[config.mk]
export PLATFORM = asap7
export DESIGN_NAME = gap_window_scheduler_flat
export DESIGN_NICKNAME = d
export VERILOG_FILES = /design/src/rtl/gap_window_scheduler_if.sv /design/src/rtl/gap_window_scheduler.sv /design/src/flat_wrapper.sv
export SDC_FILE = /design/constraint.sdc
export NUM_CORES = 1
export LEC_CHECK = 0
export BUFFER_PORTS_ARGS = -buffer_cell BUFx2_ASAP7_75t_R
export CAP_MARGIN = 40
export CORE_MARGIN = 1
export CORE_UTILIZATION = 57
export CORNER = WC
export CTS_CLUSTER_DIAMETER = 40
export DETAILED_ROUTE_END_ITERATION = 6
export PLACE_DENSITY = 0.79
export SYNTH_ARGS = -nofsm -noshare
export SYNTH_HDL_FRONTEND = slang
export SYNTH_SLANG_ARGS = --single-unit
[constraint.sdc]
# times in ps, capacitances in fF
create_clock -name clk -period 455 [get_ports clk]
set_input_delay 113.75 -clock clk [delete_from_list [all_inputs] [get_ports clk]]
set_output_delay 113.75 -clock clk [all_outputs]
set_load 2 [all_outputs]
[src/rtl/gap_window_scheduler_if.sv]
// Control/data bundle between the system control FSM, the serial line and the gap window scheduler.
// master drives the run request, configuration and J; slave reports status and hit results.
interface gap_window_scheduler_if #(
  parameter int CNT_W = 3,
  parameter int WIN_W = 8,
  parameter int HIT_W = 4
);
  logic             start;
  logic [CNT_W-1:0] gap_len;
  logic [WIN_W-1:0] win_len;
  logic             J;
  logic             busy;
  logic             done;
  logic             hit_pulse;
  logic [HIT_W-1:0] hit_count;
  logic             overflow;

  modport master (
    output start, gap_len, win_len, J,
    input  busy, done, hit_pulse, hit_count, overflow
  );

  modport slave (
    input  start, gap_len, win_len, J,
    output busy, done, hit_pulse, hit_count, overflow
  );
endinterface

[src/rtl/gap_window_scheduler.sv]
// Runs the "1, N zeros, 1" gap detector over a window of exactly win_len J samples.
// Hits overlap, the hit count saturates with a sticky overflow, and every output is registered.
module gap_window_scheduler #(
  parameter int CNT_W = 3,
  parameter int WIN_W = 8,
  parameter int HIT_W = 4
) (
  input logic                    clk,
  input logic                    rst,
  gap_window_scheduler_if.slave  bus
);

  typedef enum logic [1:0] {IDLE, WAIT1, SEEN1, COUNT} state_t;

  localparam logic [HIT_W-1:0] HIT_MAX = '1;

  state_t           r_state;
  state_t           w_det_next;
  logic [CNT_W-1:0] r_gap;
  logic [CNT_W-1:0] r_zc;
  logic [CNT_W-1:0] w_zc_next;
  logic [WIN_W-1:0] r_win;
  logic             r_busy;
  logic             r_done;
  logic             r_hit_pulse;
  logic [HIT_W-1:0] r_hit_count;
  logic             r_overflow;
  logic             w_hit;

  // Detector next state for the sample on J; only applied while a window is running.
  always_comb begin
    w_det_next = r_state;
    w_zc_next  = r_zc;
    w_hit      = 1'b0;
    case (r_state)
      WAIT1: begin
        if (bus.J) w_det_next = SEEN1;
      end
      SEEN1: begin
        if (bus.J) begin
          w_hit = (r_gap == '0);
        end else if (r_gap == '0) begin
          w_det_next = WAIT1;
        end else begin
          w_det_next = COUNT;
          w_zc_next  = CNT_W'(1);
        end
      end
      COUNT: begin
        if (bus.J) begin
          // Closing 1 doubles as the opening 1 of the next candidate.
          w_hit      = (r_zc == r_gap);
          w_det_next = SEEN1;
        end else if (r_zc == r_gap) begin
          w_det_next = WAIT1;
        end else begin
          w_zc_next = r_zc + 1'b1;
        end
      end
      default: ;
    endcase
  end

  always_ff @(posedge clk or posedge rst) begin
    if (rst) begin
      r_state     <= IDLE;
      r_gap       <= '0;
      r_zc        <= '0;
      r_win       <= '0;
      r_busy      <= 1'b0;
      r_done      <= 1'b0;
      r_hit_pulse <= 1'b0;
      r_hit_count <= '0;
      r_overflow  <= 1'b0;
    end else begin
      r_done      <= 1'b0;
      r_hit_pulse <= 1'b0;
      if (!r_busy) begin
        if (bus.start) begin
          r_gap       <= bus.gap_len;
          r_win       <= bus.win_len;
          r_zc        <= '0;
          r_hit_count <= '0;
          r_overflow  <= 1'b0;
          if (bus.win_len != '0) begin
            r_busy  <= 1'b1;
            r_state <= WAIT1;
          end else begin
            r_done  <= 1'b1;
          end
        end
      end else begin
        r_win   <= r_win - 1'b1;
        r_state <= w_det_next;
        r_zc    <= w_zc_next;
        if (w_hit) begin
          r_hit_pulse <= 1'b1;
          if (r_hit_count == HIT_MAX) r_overflow  <= 1'b1;
          else                        r_hit_count <= r_hit_count + 1'b1;
        end
        // Last sample of the window: any partial pattern is dropped here.
        if (r_win == WIN_W'(1)) begin
          r_busy  <= 1'b0;
          r_done  <= 1'b1;
          r_state <= IDLE;
        end
      end
    end
  end

  assign bus.busy      = r_busy;
  assign bus.done      = r_done;
  assign bus.hit_pulse = r_hit_pulse;
  assign bus.hit_count = r_hit_count;
  assign bus.overflow  = r_overflow;

endmodule

[src/flat_wrapper.sv]
// flat-port wrapper written by rule: the top's interface ports become plain ports
module gap_window_scheduler_flat 
#(
  parameter int CNT_W = 3,
  parameter int WIN_W = 8,
  parameter int HIT_W = 4
)
  (clk, rst, bus_start, bus_gap_len, bus_win_len, bus_J, bus_busy, bus_done, bus_hit_pulse, bus_hit_count, bus_overflow);
  gap_window_scheduler_if #(.CNT_W(CNT_W), .WIN_W(WIN_W), .HIT_W(HIT_W)) bus_i ();
  input logic clk;
  input logic rst;
  input wire logic [$bits(bus_i.start)-1:0] bus_start;
  input wire logic [$bits(bus_i.gap_len)-1:0] bus_gap_len;
  input wire logic [$bits(bus_i.win_len)-1:0] bus_win_len;
  input wire logic [$bits(bus_i.J)-1:0] bus_J;
  output wire logic [$bits(bus_i.busy)-1:0] bus_busy;
  output wire logic [$bits(bus_i.done)-1:0] bus_done;
  output wire logic [$bits(bus_i.hit_pulse)-1:0] bus_hit_pulse;
  output wire logic [$bits(bus_i.hit_count)-1:0] bus_hit_count;
  output wire logic [$bits(bus_i.overflow)-1:0] bus_overflow;
  assign bus_i.start = bus_start;
  assign bus_i.gap_len = bus_gap_len;
  assign bus_i.win_len = bus_win_len;
  assign bus_i.J = bus_J;
  assign bus_busy = bus_i.busy;
  assign bus_done = bus_i.done;
  assign bus_hit_pulse = bus_i.hit_pulse;
  assign bus_hit_count = bus_i.hit_count;
  assign bus_overflow = bus_i.overflow;
  gap_window_scheduler #(.CNT_W(CNT_W), .WIN_W(WIN_W), .HIT_W(HIT_W)) u_core (.clk(clk), .rst(rst), .bus(bus_i));
endmodule
==> impl_metrics.yaml, run 1 <==
route:
  m4_wirelength_um: 41
  num_vias: 1626
  drtIter0Drc: 49
  routedLengthm2_um: 139
  vias_per_cell: 6.504
  wirelength_um: 405
  ant_nets: 0
  route.m3.wl_um: 210
  detail_route.first_pass.iterations: 3
  wire_per_inst_um: 1.620
  drc: 0
critical_path:
  r2r_end: "u_core.r_state[1]$_DFFE_PP0P_"
  regToRegSetupSlack_ps: 45
  crit_type: "register to primary output"
  worstPathArrival_ps: 314
  crit-reg2reg-launch: "u_core.r_zc[1]$_DFFE_PP0P_"
  startpoint: "u_core.bus.busy$_DFF_PP0_"
  crit_end: "bus_busy"
  r2r_cells: 5
  critPathCaptureType: "primary output"
  worstPathMaxFanout: 7
  critPathRequiredTime_ps: 341
  start_kind: "register"
global_routing:
  track_usage: 0.07712
  grt_max_degree: 25
  grt_pass1_vias: 1490
  grt_pass1_wl_um: 670
  grt_remaining_overflow: 0
die:
  pin_count: 23
  core_area_um2: 36.57
  dieArea_um2: 67.31
  row_count: 22
  die_w_um: 8.204
  start_util: 0.6001
  chipHeight_um: 8.204
placed_design:
  place_inst: 246
  io_buffers: 22
  dp_hpwl_um: 325.8
  gp_congestion: 0.5016
  pre_cts_slack_ps: 22.16
pwr:
  p_leak_nw: 237.3
  p_int_w: 0.0001738
  powerDensity_mw_per_mm2: 10700
  p_switching_w: 0.0001087
  clkPwrFrac: 0.073
  vdd_drop_max_mv: 3.322
  seqPwrFrac: 0.374
  swShare: 0.3844
  pwr-share-comb: 0.552
clock_network:
  clk-insertion-delay-late_ps: 73
  path_clk_slew_ps: 63
  max-clock-path-buffers: 2
  cts_tree: "done"
  post-cts-setup-buffers: 0
  numCtsBuffers: 3
  clock-sinks: 24
  htree_num_levels: 1
  root_buffer: "BUFx2"
  ctsResizeCount: 0
  cts.hold.buffers_added: 0
hold_path:
  hold_class: "input pin to register"
yosys:
  synth_area_leaders: "DFFASRHQNx1 (41%), NAND2x1 (8.0%), OA211x2 (5.8%)"
  postSynthAreaPerCell_um2: 0.1444
  yosysWarnings: 1
  post-synth-top-area-fraction: 0.4146
  syn_inst: 152
  yosysUniqueCellTypes: 32
  synth.largest_area_cell: "DFFASRHQNx1"
  ys_seq_area_frac: 0.4146
  netlist_area_um2: 21.94
  ys_ff_latch: 24
outcome:
  outcome: "finished clean"
sta:
  slew_headroom: 0.5088
  timing.final.crit_share: 0.9409
  rsz0062_at_grt: "false"
  drv_slew: 0
  fin_tns_setup_ps: 0
  finalHoldViolations: 0
  worst_pin_slew_ps: 157.2
  max_freq_mhz: 2336
  setup_viol: 0
  finClkSkew_ps: 7.442
  layout_setup_ws_ps: 26.89
  layout_min_cycle_time_ps: 428.1
cells_and_area:
  instances_no_fill: 250
  drive_above_1_share: 0.3738
  n_antenna_cell: 0
  fin_nets: 222
  fill_cells: 197
  area_growth_pct: 20.46
flow_run:
  cap_viol_max_count: 0
## power groups by stage
| stage | Combinational [W] | Clock (W) | Sequential (W) |
|---|---|---|---|
| floorplan | 0.000131 | 0 | 0.000105 |
| global placement | 0.000151 | 0 | 0.000106 |
| detailed placement | 0.000155 | 0 | 0.000107 |
| CTS | 0.000156 | 0.0000211 | 0.000106 |
| global route | 0.000162 | 0.0000225 | 0.000108 |
| finish | 0.000156 | 0.0000207 | 0.000106 |
## layout by cell type (no fill, tap or decap), drive strengths merged
cell and count:
AND2 4, AND3 6, AND4 3, AND5 2, AO21 10, AO211 1, AO22 1, AO221 3
AO31 2, AO32 1, AOI21 5, BUF 35, DFFASRHQN 24, INV 19, NAND2 20, NAND3 1
NOR2 3, OA21 9, OA211 11, OAI22 2, OR2 1, OR3 2, OR4 4, OR5 3
TIEHI 24, XNOR2 8, XOR2 2
## cell families (layout without fill, tap and decap cells)
logic type | Yosys count | in the layout | share of synthesized area
other | 1 | 24 | 0.001993
AND/OR/NAND/NOR | 49 | 49 | 0.2113
AO/OA/AOI/OAI | 45 | 45 | 0.2439
XOR/XNOR | 10 | 10 | 0.07309
buffers and inverters | 23 | 54 | 0.05515
flip-flops | 24 | 24 | 0.4146
## flip-flops by register name (all words and copies together), names as in the netlist
name,flops
u_core.r_win,8
u_core.bus.hit_count,4
u_core.r_gap,3
u_core.r_zc,3
u_core.r_state,2
u_core.bus.busy,1
u_core.bus.done,1
u_core.bus.hit_pulse,1
u_core.bus.overflow,1
## synthesized netlist by cell type, drive strengths merged
library cell	number
AO22	1
TIEHI	1
INV	18
NAND3	1
AO221	3
OR5	3
OR4	4
AO21	10
AND2	4
OA211	11
NOR2	3
AND4	3
AO31	2
OA21	9
BUF	5
AO211	1
DFFASRHQN	24
OAI22	2
AOI21	5
XOR2	2
OR2	1
AND3	6
OR3	2
AND5	2
NAND2	20
AO32	1
XNOR2	8
## metal layers
metal / share of wire / global-route usage
M7: 0 / 0
M6: 0 / 0
M5: 0.032 / 0.02642
M4: 0.10 / 0.01966
M3: 0.52 / 0.1635
M2: 0.34 / 0.1669
## stage by stage
step,utilization,hold WS (ps),total power (W),area [um^2]
after floorplan,-,79.84,0.0002364,22.95
after global placement,0.7149,84.09,0.0002577,26.14
after detailed placement,0.7149,86.47,0.0002623,26.14
after CTS,0.7229,61.88,0.0002827,26.43
after global routing,0.7229,59.58,0.0002927,26.43
final,0.7229,62.47,0.0002827,26.43
## cell type report
cell class | count | area (um^2) | area share
clock inverter | 1 | 0.07290 | 0.002758
inverter | 18 | 0.7873 | 0.02978
sequential | 24 | 9.098 | 0.3442
tie | 24 | 1.050 | 0.03971
timing repair buffer | 32 | 2.333 | 0.08825
clock buffer | 3 | 0.2187 | 0.008274
multi-input combinational | 104 | 11.59 | 0.4385
tap | 44 | 1.283 | 0.04854
## critical path, stage by stage, from the launching register on
cell         delay [ps]
DFFASRHQNx1         129
INVx1                61
BUFx2                51
## worst min-delay path by stage
stage,from,slack (ps),end,cells past startpoint
after floorplan,u_core.bus.overflow$_DFFE_PP0P_,80,u_core.bus.overflow$_DFFE_PP0P_,1
after global placement,u_core.bus.overflow$_DFFE_PP0P_,84,u_core.bus.overflow$_DFFE_PP0P_,1
after detailed placement,u_core.bus.overflow$_DFFE_PP0P_,86,u_core.bus.overflow$_DFFE_PP0P_,1
after CTS,bus_gap_len[0],62,u_core.r_gap[0]$_DFFE_PP0P_,2
after global routing,bus_gap_len[0],60,u_core.r_gap[0]$_DFFE_PP0P_,2
final,bus_gap_len[0],62,u_core.r_gap[0]$_DFFE_PP0P_,2
Note: power is estimated with default switching activity, not from simulation.
==> run 2: changes to the inputs <==
--- a/config.mk
+++ b/config.mk
@@ -8,11 +8,11 @@
 export BUFFER_PORTS_ARGS = -buffer_cell BUFx2_ASAP7_75t_R
 export CAP_MARGIN = 40
 export CORE_MARGIN = 1
-export CORE_UTILIZATION = 57
+export CORE_UTILIZATION = 30
 export CORNER = WC
 export CTS_CLUSTER_DIAMETER = 40
 export DETAILED_ROUTE_END_ITERATION = 6
-export PLACE_DENSITY = 0.79
+export PLACE_DENSITY = 0.48
 export SYNTH_ARGS = -nofsm -noshare
 export SYNTH_HDL_FRONTEND = slang
 export SYNTH_SLANG_ARGS = --single-unit
==> run 2 against run 1 <==
  * Sequential power barely moved
  * First-iteration DRC count fell by 14%
  * Cell area rose by 1.8%
  * Die area rose by 65%
  * Non-clock buffer count did not move
  * Clock skew fell by 1.0 ps
  * Total power fell by 0.75%
  * Hold slack improved by 1.5 ps
  * Count of clock-buffer cells in the layout did not move
  * Clock power fell by 6%
  * Combinational power barely moved
  * Global-route usage fell by 2.6 points
  * Largest cell class unchanged
==> impl_metrics.yaml, run 2 (synthesis gave the netlist of run 1 again) <==
outcome:
  outcome: "finished clean"
clock_network:
  cts_tree: "done"
  ctsResizeCount: 0
  path_clk_slew_ps: 60
  htree_num_levels: 1
  clk-insertion-delay-late_ps: 72
  max-clock-path-buffers: 2
  clock-sinks: 24
  root_buffer: "BUFx2"
  numCtsBuffers: 3
global_routing:
  grt_pass1_wl_um: 727
  grt_max_degree: 25
  track_usage: 0.05064
  grt_remaining_overflow: 0
  grt_pass1_vias: 1589
placed_design:
  io_buffers: 22
  pre_cts_slack_ps: 25.96
  gp_congestion: 0.5311
  dp_hpwl_um: 337.5
critical_path:
  worstPathMaxFanout: 5
  critical-path-slowest-cell: "DFFASRHQNx1"
  critPathCaptureType: "register"
  crit_path_cell_trace: "AND5x1 -> AND4x2 -> OR3x1 -> AND5x1 -> AO21x2"
  regToRegSetupSlack_ps: 50
  start_kind: "register"
  worstPathArrival_ps: 458
  crit_type: "register to register"
  crit_top_cell: "AND5x1"
  slowest_delay_ps: 125
  critPathRequiredTime_ps: 508
die:
  core_area_um2: 70.96
  row_count: 31
  chipHeight_um: 10.55
  die_w_um: 10.55
  pin_count: 23
  start_util: 0.3092
  dieArea_um2: 111.3
route:
  num_vias: 1605
  detail_route.first_pass.iterations: 4
  wire_per_inst_um: 1.633
  vias_per_cell: 6.011
  drtIter0Drc: 42
  drc: 0
  ant_nets: 0
  m4_wirelength_um: 27
  route.m3.wl_um: 222
  routedLengthm2_um: 172
  wirelength_um: 436
cells_and_area:
  largest_reg_flops: 8
  largest_register: "u_core.r_win"
  fin_nets: 222
  area_growth_pct: 22.59
  n_antenna_cell: 0
  final_common_cell: "BUFx2"
  final_util: 0.3791
  drive_above_1_share: 0.3707
  final_cell_mix: "BUFx2 (34), DFFASRHQNx1 (24), TIEHIx1 (24)"
sta:
  rsz0062_at_grt: "false"
  layout_setup_ws_ps: 50.21
  setup_viol: 0
  drv_slew: 0
  finClkSkew_ps: 6.446
  slew_headroom: 0.4711
  fin_tns_setup_ps: 0
  worst_pin_slew_ps: 169.2
  finalHoldViolations: 0
  timing.final.crit_share: 0.8896
  layout_min_cycle_time_ps: 404.8
  max_freq_mhz: 2470
pwr:
  powerDensity_mw_per_mm2: 10430
  vdd_drop_max_mv: 1.555
  p_leak_nw: 237.7
flow_run:
  cap_viol_max_count: 0
hold_path:
  hold_class: "input pin to register"
==> run 2: changes by cell type in the layout (fill, tap and decap cells not counted) <==
cell   delta
INVx3     -1
BUFx2     -1
BUFx3     +1
==> run 2: area by class of cell <==
type | count | area (um^2)
fill | 370 | 44.06
multi-input combinational | 104 | 11.59
sequential | 24 | 9.098
timing repair buffer | 32 | 2.347
tap | 62 | 1.808
tie | 24 | 1.050
inverter | 18 | 0.7873
clock buffer | 3 | 0.2187
==> run 2: per-stage QoR <==
stage                     hold slack (ps)  cell area (um^2)  total power [W]  std cells
after floorplan                     79.84             22.95        0.0002364        175
after global placement              85.09             26.61        0.0002612        263
after detailed placement            86.02             26.61        0.0002625        263
after CTS                           61.48             26.90        0.0002825        267
after global routing                58.17             26.90        0.0002935        267
final                               63.95             26.90        0.0002806        267
==> run 2: worst max-delay path, delay by kind of cell (launching register included) <==
kind            cells  cell delay (ps)
compound gates      1               26
flops               1              125
simple gates        4              234
==> run 2: timing repair <==
action / in CTS / in global routing
setup buffers: 1 / 0
hold buffers: 0 / 0
setup endpoints to repair: 1 / 0
==> run 2: worst paths after layout <==
| kind | from | to | depth (start not counted) |
|---|---|---|---|
| max | u_core.r_win[2]$_DFFE_PP0P_ | u_core.r_state[1]$_DFFE_PP0P_ | 5 |
| min | bus_gap_len[2] | u_core.r_gap[2]$_DFFE_PP0P_ | 2 |
| max reg2reg | u_core.r_win[2]$_DFFE_PP0P_ | u_core.r_state[1]$_DFFE_PP0P_ | 5 |
| min reg2reg | u_core.bus.overflow$_DFFE_PP0P_ | u_core.bus.overflow$_DFFE_PP0P_ | 1 |
| max in group asynchronous | rst | u_core.bus.hit_count[1]$_DFFE_PP0P_ | 3 |
| min in group asynchronous | rst | u_core.r_win[2]$_DFFE_PP0P_ | 3 |
==> run 2: power breakdown <==
group | leakage [nW] | internal, W | switching (W)
Clock | 2.83 | 0.00000537 | 0.0000141
Combinational | 175 | 0.0000873 | 0.0000683
Sequential | 59.5 | 0.0000805 | 0.0000248
Total | 238 | 0.000173 | 0.000107
==> run 2: routing by layer <==
metal | share of wire | vias up | track usage
M6 | 0 | 0 | 0
M3 | 0.51 | 71 | 0.1023
M5 | 0.030 | 0 | 0.01672
M4 | 0.062 | 14 | 0.01387
M7 | 0 | - | 0
M2 | 0.39 | 898 | 0.1130
M1 | - | 622 | -
